--- config.mk ---
export PLATFORM = ihp-sg13g2
export DESIGN_NAME = alarm_sequencer
export DESIGN_NICKNAME = d
export VERILOG_FILES = /design/src/rtl/alarm_sequencer.sv
export SDC_FILE = /design/constraint.sdc
export NUM_CORES = 1
export LEC_CHECK = 0
export BUFFER_PORTS_ARGS = -buffer_cell sg13g2_buf_2
export CORE_UTILIZATION = 50
export DETAILED_ROUTE_END_ITERATION = 16
export MAX_ROUTING_LAYER = Metal4
export PLACE_DENSITY = 0.8
export SYNTH_ARGS = -nofsm -noshare
export SYNTH_HDL_FRONTEND = slang
export SYNTH_SLANG_ARGS = --single-unit
--- constraint.sdc ---
create_clock -name Clk -period 1.5 [get_ports Clk]
set_clock_uncertainty 0.1 [all_clocks]
set_input_delay 0.075 -clock Clk [delete_from_list [all_inputs] [get_ports Clk]]
set_output_delay 0.075 -clock Clk [all_outputs]
set_load 0.02 [all_outputs]
--- src/rtl/alarm_sequencer.sv ---
// Alarm ring/snooze/timeout sequencer: samples the alarm match on each minute tick and
// drives tone, blink and button-enable outputs. Read-only with respect to time/alarm registers.
module alarm_sequencer #(
  parameter int SNOOZE_MIN       = 9,
  parameter int RING_TIMEOUT_MIN = 5,
  parameter int MAX_SNOOZE       = 3
) (
  input  logic       Clk,
  input  logic       Clr,
  input  logic       MinTick,
  input  logic       HalfTick,
  input  logic [4:0] cur_hour,
  input  logic [5:0] cur_min,
  input  logic [2:0] cur_day,
  input  logic [4:0] alarm_hour,
  input  logic [5:0] alarm_min,
  input  logic [6:0] day_mask,
  input  logic       AlarmSet,
  input  logic       Snooze,
  input  logic       Stop,
  input  logic       Mute,
  output logic       sound,
  output logic       dblink,
  output logic       EN_SNZ,
  output logic       EN_STOP,
  output logic [1:0] state,
  output logic [2:0] snoozes_left
);

  typedef enum logic [1:0] {
    IDLE    = 2'b00,
    RINGING = 2'b01,
    SNOOZE  = 2'b10
  } state_t;

  localparam logic [3:0] SNZ_LIM  = 4'(SNOOZE_MIN);
  localparam logic [3:0] RING_LIM = 4'(RING_TIMEOUT_MIN);
  localparam logic [2:0] SNZ_MAX  = 3'(MAX_SNOOZE);

  state_t     state_q, state_nxt;
  logic [3:0] ring_min, ring_nxt;
  logic [3:0] snz_min, snz_min_nxt;
  logic [2:0] snz_cnt, snz_cnt_nxt;
  logic       match, snz_ok;

  assign match  = AlarmSet & MinTick & (cur_hour == alarm_hour) &
                  (cur_min == alarm_min) & day_mask[cur_day];
  assign snz_ok = (snz_cnt < SNZ_MAX);

  always_comb begin
    state_nxt   = state_q;
    ring_nxt    = ring_min;
    snz_min_nxt = snz_min;
    snz_cnt_nxt = snz_cnt;
    if (!AlarmSet || Stop) begin
      state_nxt = IDLE;
    end else begin
      case (state_q)
        IDLE: begin
          if (match) begin
            state_nxt   = RINGING;
            ring_nxt    = '0;
            snz_cnt_nxt = '0;
          end
        end
        RINGING: begin
          // A rejected snooze (limit reached) lets the minute tick proceed as usual.
          if (Snooze && snz_ok) begin
            state_nxt   = SNOOZE;
            snz_min_nxt = '0;
            snz_cnt_nxt = (snz_cnt == 3'h7) ? snz_cnt : snz_cnt + 3'd1;
          end else if (MinTick) begin
            ring_nxt = (ring_min == 4'hF) ? ring_min : ring_min + 4'd1;
            if (ring_min + 4'd1 == RING_LIM) state_nxt = IDLE;
          end
        end
        SNOOZE: begin
          if (MinTick) begin
            snz_min_nxt = (snz_min == 4'hF) ? snz_min : snz_min + 4'd1;
            if (snz_min + 4'd1 == SNZ_LIM) begin
              state_nxt = RINGING;
              ring_nxt  = '0;
            end
          end
        end
        default: state_nxt = IDLE;
      endcase
    end
  end

  always_ff @(posedge Clk or negedge Clr) begin
    if (!Clr) begin
      state_q  <= IDLE;
      ring_min <= '0;
      snz_min  <= '0;
      snz_cnt  <= '0;
      dblink   <= 1'b0;
    end else begin
      state_q  <= state_nxt;
      ring_min <= ring_nxt;
      snz_min  <= snz_min_nxt;
      snz_cnt  <= snz_cnt_nxt;
      if (state_nxt == IDLE)                  dblink <= 1'b0;
      else if (HalfTick && state_q != IDLE)   dblink <= ~dblink;
    end
  end

  // Tone follows the registered state so reset and Mute act without waiting for an edge.
  assign sound        = (state_q == RINGING) & ~Mute;
  assign EN_SNZ       = (state_q == RINGING) & snz_ok;
  assign EN_STOP      = (state_q != IDLE);
  assign state        = state_q;
  assign snoozes_left = SNZ_MAX - snz_cnt;

endmodule
==> metrics.md, run 1 <==
| Metric | Value |
|---|---|
| FF-to-FF End | `snz_min[1]` |
| Port bufs | `48` |
| Post-CTS setup buffer count | `0` |
| Layout Area Growth over Synthesis | `22.9%` |
| Vias in the first global route | `1301` |
| Number of max-cap violations | `0` |
| Post-Route WL | `4.86 mm` |
| Synth Flop Type | `dfrbpq_1` |
| # IOs | `49` |
| Arrival time worst endpoint | `about 1.3 ns` |
| Critical path startpoint category | `flip-flop` |
| Run status | `complete, no violations` |
| Worst r2r src | `state[0]` |
| First-pass GRT wire length | `around 7.9 mm` |
| CTS tree | `done` |
| Largest net degree at the start of global routing | `9` |
| Crit end category | `flip-flop` |
| #FFs+latches synth | `14` |
| Placer Congestion | `0.773` |
| Total iterations of the first detailed-routing run | `4` |
| Synthesized cell area | `between 2000 and 2500 sq um` |
| N_diodes | `0` |
| Syn avg cell area | `~14 sq um` |
| Syn. warnings | `1` |
| Wirelength per Cell | `about 24 microns` |
| Global-route usage over all layers | `about a tenth` |
| Synth top area share | `33.4%` |
| H-tree Lvls | `1` |
| Setup TNS | `0 ns` |
| Slew Limit Fails | `0` |
| Max Freq | `about 760 MHz` |
| DIE WIDTH | `99.1 microns` |
| Share of cells above drive strength 1 | `~27%` |
| N_taps | `0` |
| Vias per cell | `about 6` |
| Post-route ant nets | `0` |
| Top post-synthesis cells by area | `dfrbpq_1 33%, o21ai_1 8.8%, xor2_1 7.1%` |
| Leading area contributor after synthesis | `dfrbpq_1` |
| Worst skew pair latency | `around 0.18 ns` |
| P_leak | `slightly below 100 nW` |
| R2R Setup Slk | `between 0.15 and 0.2 ns` |
| Finished Layout Cells | `between 200 and 250` |
| Crit share post-route | `roughly nine tenths` |
| Starting Density | `a little over half` |
| Peak VDD IR | `roughly 0.0021 V` |
| Max clock buf depth | `2` |
| Power Density | `about 280 nW/um^2` |
| Clk sink count | `14` |
| Core Rows | `16` |
| DR iter-0 viols | `just over 100` |
| Worst reg-to-reg path cell count | `5` |
| Grt total ovfl | `0` |
| Hold Buf Count CTS | `0` |
| Initial antenna violation count | `0` |
| Most frequent cell after synthesis | `o21ai_1` |
| Nets | `about 250` |
| Core footprint | `3830 sq um` |
| Final setup fails | `0` |
| Clock root buffer | `buf_2` |
| Post-synth top cells | `20 x o21ai_1, 18 x nand2_1, 14 x dfrbpq_1` |
| Max-fanout violation count | `0` |
| WS Path Type | `reg2reg` |
| Post_cts resized | `0` |
| Sequential-to-total area share from yosys stat | `between 30 and 40%` |
| Dpl hpwl | `a little over 4 mm` |
| Syn Inst Count | `roughly 150` |
| Unrepaired setup endpoints after global routing | `false` |
| Least-Margin Pin Slew | `about 0.35 ns` |
| Clock-pin slew on the worst setup and hold paths | `about 0.080 ns` |
| Library cells used by synthesis | `29` |
| Slew headroom | `a little under nine tenths` |
| Die height | `a little under 100 microns` |
| Worst-path fanout max | `7` |
| Placed cell count | `between 200 and 250` |
| Die ar. | `9820 sq um` |
| Syn_nets | `about 190` |
| Final Hold Vio Count | `0` |
| Num CTS Buffers | `3` |
| Worst hold path class | `in2async` |
| DRC Markers | `0` |
| Overall via count from detail_route | `around 1200` |
| Fin crit period | `around 1.3 ns` |
| Worst Path Required | `between 1 and 1.5 ns` |
cell type report:
class,count,area [sq um]
Fill cell,193,1310
Sequential cell,14,686
Timing Repair Buffer,54,479
Multi-Input combinational cell,125,1290
Inverter,8,45.4
Clock buffer,3,27.2
stage by stage:
| step | cell area (sq um) | hold WS, ns | setup slack (ns) | power, mW | utilization (%) |
|---|---|---|---|---|---|
| final | 2520 | 0.0348 | 0.176 | 0.697 | 65.9 |
| after global routing | 2520 | 0.0210 | 0.0395 | 0.727 | 65.9 |
| after CTS | 2520 | 0.0311 | 0.183 | 0.702 | 65.9 |
| after global placement | 2500 | 0.201 | 0.182 | 0.588 | 65.2 |
| after detailed placement | 2500 | 0.202 | 0.197 | 0.593 | 65.2 |
| after floorplan | 2050 | 0.0720 | 0.281 | 0.540 | - |
worst max-delay path by stage:
stage                              to  cells after the start   startpoint
final                      snz_min[1]                      5     state[0]
after global routing       snz_min[1]                      5     state[0]
after CTS                  snz_min[1]                      5     state[0]
after detailed placement     state[0]                      6  cur_hour[1]
after global placement       state[0]                      6  cur_hour[1]
after floorplan           ring_min[1]                      5     state[1]
logic make-up after synthesis:
| family | count (synthesis) | synth area share [%] |
|---|---|---|
| compound gates | 32 | 15.2 |
| xor+xnor | 13 | 9.19 |
| buf+inv | 13 | 3.98 |
| flops | 14 | 33.4 |
| mux | 3 | 3.62 |
| simple gates | 77 | 34.6 |
state kept, by name (all words and copies together), names as in the netlist:
name and count:
dblink 1, ring_min 4, snz_min 4, snz_cnt 3, state 2
routing by layer:
metal   wire length (microns)  vias up  global-route usage (%)
Metal1                      -      650                       -
Metal2                   2240      549                    18.0
Metal3                   2400       40                    12.6
Metal4                    220        0                   0.153
Metal5                      0        -                       -
placed cells by master (no fill, tap or decap), drive strengths merged, types with 6 or more instances in the layout:
cell type	netlist	final
a21oi	6	6
buf	5	57
dfrbpq	14	14
inv	8	8
nand2	18	18
nand3	10	10
nor2	11	11
nor3	8	8
o21ai	20	20
xor2	10	10
worst max-delay path: stages (launching register included):
cell and delay [ns]:
dfrbpq_1 0.27, nor2b_1 0.23, nand3_1 0.18, a21o_1 0.18, or2_1 0.14, o21ai_1 0.10
power breakdown:
group | switching, mW | total [mW] | internal [mW]
registers | 0.00245 | 0.484 | 0.481
clock network | 0.0735 | 0.114 | 0.0404
logic | 0.0459 | 0.0997 | 0.0538
(Power assumes the default switching activity.)
==> run 2, diff against run 1 <==
- CORE_UTILIZATION: 50 -> 45
- PLACE_DENSITY: 0.8 -> 0.73
==> metrics.md, run 2 (synthesis results as in run 1) <==
| Metric | Value |
|---|---|
| Run status | `complete, no violations` |
| CP Launch Point | `state[0]` |
| Design Area, Final | `~2500 sq um` |
| DRC Markers | `0` |
| Top Registers | `ring_min (4), snz_min (4), snz_cnt (3)` |
| CP max stage cell | `dfrbpq_1` |
| Setup TNS | `0 ns` |
| H-tree Lvls | `1` |
| N_taps | `0` |
| Num CTS Buffers | `3` |
| Vias in the first global route | `roughly 1300` |
| Hold_sp | `Stop` |
| Starting Density | `47.6%` |
| Worst r2r src | `state[0]` |
| DIE WIDTH | `103 microns` |
| Max Freq | `around 730 MHz` |
| Port bufs | `48` |
| Max clock buf depth | `2` |
| Final Hold Vio Count | `0` |
| Peak VDD IR | `between 0.0015 and 0.002 V` |
| Setup WS pre-CTS | `roughly 0.16 ns` |
| WS Path Type | `reg2reg` |
| First-pass GRT wire length | `about 8.0 mm` |
| Worst Path Required | `approximately 1.5 ns` |
| Post_cts resized | `0` |
| Clock-pin slew on the worst setup and hold paths | `approximately 0.08 ns` |
| Arrival time worst endpoint | `~1.3 ns` |
| Slew headroom | `slightly below 90%` |
| Clock root buffer | `buf_2` |
| Final worst slack | `around 0.13 ns` |
| Multi-input logic area | `1290 sq um` |
| Nets | `246` |
| Hold Buf Count CTS | `0` |
| Commonest non-fill, non-tap cells in the layout | `51 x buf_2, 20 x o21ai_1, 18 x nand2_1` |
| Max-fanout violation count | `0` |
| Dpl hpwl | `4.10 mm` |
| Fin crit period | `about 1.4 ns` |
| Fillers | `about 250` |
| Slew Limit Fails | `0` |
| Critical path startpoint category | `flip-flop` |
| Initial antenna violation count | `0` |
| Final setup fails | `0` |
| Crit share post-route | `between 90% and 100%` |
| Die height | `slightly above 100 microns` |
| Critical path cell sequence | `nor2b_1 -> nand3_1 -> a21o_1 -> or2_1 -> o21ai_1` |
| P_leak | `roughly 130 nW` |
| N_diodes | `0` |
| Unrepaired setup endpoints after global routing | `false` |
| Core footprint | `4320 sq um` |
| Post-CTS setup buffer count | `0` |
| Wirelength per Cell | `24.3 microns` |
| Worst hold path class | `in2reg` |
| Post-route ant nets | `0` |
| Crit end category | `flip-flop` |
| Worst-path fanout max | `7` |
| Placement Cell Area | `approximately 2500 sq um` |
| Least-Margin Pin Slew | `approximately 0.3 ns` |
| Reg area | `about 690 sq um` |
| Post-Route WL | `around 5 mm` |
| Clk sink count | `14` |
| Core Rows | `17` |
| Slowest Stage Delay on Critical Path | `~0.26 ns` |
| Global-route usage over all layers | `about a tenth` |
| Total iterations of the first detailed-routing run | `4` |
| CTS tree | `done` |
| Layout Area Growth over Synthesis | `22.9%` |
| Commonest non-fill, non-tap cell in the layout | `buf_2` |
| Largest net degree at the start of global routing | `9` |
| Power Density | `about 280 nW/um^2` |
| Share of cells above drive strength 1 | `roughly 27%` |
| # IOs | `approximately 50` |
| Overall via count from detail_route | `approximately 1200` |
| Die ar. | `10500 sq um` |
| Vias per cell | `6.01` |
| Number of max-cap violations | `0` |
| Placer Congestion | `0.749` |
| Worst skew pair latency | `roughly 0.18 ns` |
| DR iter-0 viols | `95` |
| Grt total ovfl | `0` |
==> run 2: cell counts in the layout (fill, tap and decap cells not counted) <==
No cell type changed its count.
==> run 2: path summary, 6_finish.rpt <==
kind	to	slack [ns]	depth (start not counted)
worst max-delay path	snz_min[1]	0.13	5
worst min-delay path	state[1]	0.03	3
worst max register to register	snz_min[1]	0.13	5
worst min register to register	snz_min[3]	0.22	2
max in group asynchronous	state[0]	0.97	2
min in group asynchronous	snz_cnt[2]	0.05	1
==> run 2: layer usage <==
layer / wire, microns / track usage, % / vias up
Metal1: - / - / 647
Metal2: 2340 / 16.5 / 545
Metal3: 2440 / 11.2 / 34
Metal4: 179 / 0.0464 / 0
Metal5: 0 / - / -
==> run 2: final cells by class <==
class | instances | area share, %
clock buffers | 3 | 1.08
flip-flops and latches | 14 | 27.2
multi-input cells | 125 | 51.0
inverters | 8 | 1.80
repair buffers | 54 | 19.0
==> run 2: through the flow <==
stage	power, mW	hold slack [ns]	cells	util [%]
5_1_grt	0.721	0.0253	204	58.4
3_3_place_gp	0.588	0.200	201	57.8
4_1_cts	0.700	0.0177	204	58.4
3_5_place_dp	0.591	0.202	201	57.8
6_report	0.696	0.0295	204	58.4
2_1_floorplan	0.540	0.0720	152	-
==> run 2: where the power goes <==
part / internal [mW] / switching, mW
clock network: 0.0404 / 0.0742
logic: 0.0534 / 0.0451
registers: 0.481 / 0.00243
==> run 2: worst max-delay path, delay by kind of cell, from the launching register on <==
family,cells,cell delay [ns]
DFF,1,0.26
AOI/OAI and AO/OA,2,0.29
and+or+nand+nor,3,0.60
==> run 3, diff against run 2 <==
- SETUP_SLACK_MARGIN: default -> 0.15
- TNS_END_PERCENT: default -> 10
==> metrics.md, run 3 (synthesis results as in run 1) <==
| Metric | Value |
|---|---|
| Clock-pin slew on the worst setup and hold paths | `approximately 0.08 ns` |
| Final setup fails | `0` |
| Initial antenna violation count | `0` |
| Metal3 routed WL | `2.45 mm` |
| Final Hold Vio Count | `0` |
| Arrival time worst endpoint | `approximately 1.2 ns` |
| DR iter-0 viols | `65` |
| H-tree Lvls | `1` |
| Grt total ovfl | `0` |
| Multi-input logic area | `1290 sq um` |
| Port bufs | `between 40 and 50` |
| Setup TNS | `0 ns` |
| Die ar. | `between 10000 and 15000 sq um` |
| Unrepaired setup endpoints after global routing | `true` |
| Worst Path Required | `1.45 ns` |
| CTS tree | `done` |
| Number of max-cap violations | `0` |
| Overall via count from detail_route | `between 1000 and 1500` |
| N_diodes | `0` |
| Reg area | `686 sq um` |
| Vias in the first global route | `between 1000 and 1500` |
| Combinational share of power | `14.4%` |
| Least-Margin Pin Slew | `0.245 ns` |
| Slew Limit Fails | `0` |
| Slew headroom | `90.2%` |
| Fin crit period | `1.28 ns` |
| Worst hold path class | `in2reg` |
| Num CTS Buffers | `3` |
| P_leak | `123 nW` |
| Commonest non-fill, non-tap cell in the layout | `buf_2` |
| Core Rows | `17` |
| Critical path cell sequence | `nor2b_2 -> nand3_1 -> a21o_1 -> or2_1 -> o21ai_1` |
| Dpl hpwl | `a little over 4 mm` |
| WS Path Type | `reg2reg` |
| Global-route usage over all layers | `under 10%` |
| Share of cells above drive strength 1 | `between 20% and 30%` |
| DRC Markers | `0` |
| Placement Cell Area | `2500 sq um` |
| Total iterations of the first detailed-routing run | `4` |
| Clk network pwr share | `about 16%` |
| Setup WS pre-CTS | `about 0.16 ns` |
| Switching share of power | `between 10% and 20%` |
| Top Registers | `ring_min (4), snz_min (4), snz_cnt (3)` |
| Max-fanout violation count | `0` |
| Post-route ant nets | `0` |
| Die height | `103 microns` |
| Starting Density | `between 40 and 50%` |
| DIE WIDTH | `103 microns` |
| Commonest non-fill, non-tap cells in the layout | `52 x buf_2, 20 x o21ai_1, 18 x nand2_1` |
| Clk sink count | `14` |
| N_taps | `0` |
| Placer Congestion | `about 0.75` |
| Peak VDD IR | `0.00187 V` |
| Slowest Stage Delay on Critical Path | `~0.27 ns` |
| Layout Area Growth over Synthesis | `23.9%` |
| First-pass GRT wire length | `roughly 8 mm` |
| DR WL Metal4 | `approximately 180 microns` |
| Nets | `roughly 250` |
| Reported net switching power | `between 100 and 150 uW` |
| Final worst slack | `between 0.2 and 0.25 ns` |
| Critical path startpoint category | `flip-flop` |
| Largest net degree at the start of global routing | `9` |
| Worst-path fanout max | `7` |
| Run status | `complete, no violations` |
| Pint | `around 580 uW` |
| Crit share post-route | `between 80% and 90%` |
| Max clock buf depth | `2` |
| Hold Buf Count CTS | `0` |
| Power Density | `274 nW/um^2` |
| Crit end category | `flip-flop` |
| Vias per cell | `approximately 6` |
| CP max stage cell | `dfrbpq_1` |
| DRT Metal2 WL | `around 2.4 mm` |
| Design Area, Final | `between 2000 and 3000 sq um` |
| Core footprint | `between 4000 and 5000 sq um` |
| Wirelength per Cell | `between 20 and 25 microns` |
| Worst skew pair latency | `around 0.17 ns` |
| Reg power frac | `69.3%` |
| Max Freq | `780 MHz` |
| # IOs | `49` |
| Clock root buffer | `buf_2` |
| Fillers | `between 200 and 250` |
| Post-Route WL | `5.03 mm` |
==> run 3: path summary, 6_finish.rpt <==
kind / cells after the start / start / slack [ns] / endpoint
worst max-delay path: 5 / state[0] / 0.22 / snz_min[1]
worst min-delay path: 3 / Stop / 0.03 / state[1]
worst max register to register: 5 / state[0] / 0.22 / snz_min[1]
worst min register to register: 2 / snz_min[3] / 0.22 / snz_min[3]
max in group asynchronous: 2 / Clr / 0.97 / state[0]
min in group asynchronous: 1 / Clr / 0.05 / snz_cnt[2]
==> run 3: power by group through the flow <==
| stage | logic, mW | registers, mW | clock network, mW |
|---|---|---|---|
| 2_1_floorplan | 0.0463 | 0.493 | 0 |
| 3_3_place_gp | 0.0945 | 0.494 | 0 |
| 4_1_cts | 0.0981 | 0.483 | 0.120 |
| 6_report | 0.100 | 0.483 | 0.114 |
| 5_1_grt | 0.109 | 0.482 | 0.132 |
| 3_5_place_dp | 0.0975 | 0.494 | 0 |
==> run 3: cell type report <==
cell class	instances	share of cell area, %
Sequential cell	14	27.0
Multi-Input combinational cell	125	50.7
Clock buffer	3	1.07
Timing Repair Buffer	56	19.5
Inverter	8	1.78
==> run 3: repair_timing <==
| item | CTS | global route |
|---|---|---|
| pin swaps | 0 | 1 |
| endpoints found under the setup margin | 2 | 3 |
| endpoints found under the hold margin | 0 | 0 |
| gates resized for setup | 1 | 0 |
| setup buffers | 0 | 2 |
==> run 3: critical path: cells and delay by family, from the launching register on <==
kind / cells / cell delay, ns
simple gates: 3 / 0.51
compound gates: 2 / 0.29
flops: 1 / 0.27
==> run 3: stage by stage <==
stage	std cells	hold WS (ns)	utilization, %	power (mW)
after floorplan	152	0.0720	-	0.540
after global placement	201	0.200	57.8	0.588
after detailed placement	201	0.202	57.8	0.591
after CTS	204	0.0177	58.5	0.700
after global routing	206	0.0253	58.9	0.723
final	206	0.0269	58.9	0.698
==> run 3: per-layer routing <==
metal	vias up	share of wire, %	track usage [%]
Metal2	549	48	16.4
Metal4	0	3.6	0.139
Metal1	651	-	-
Metal3	41	49	11.2
Metal5	-	0	-
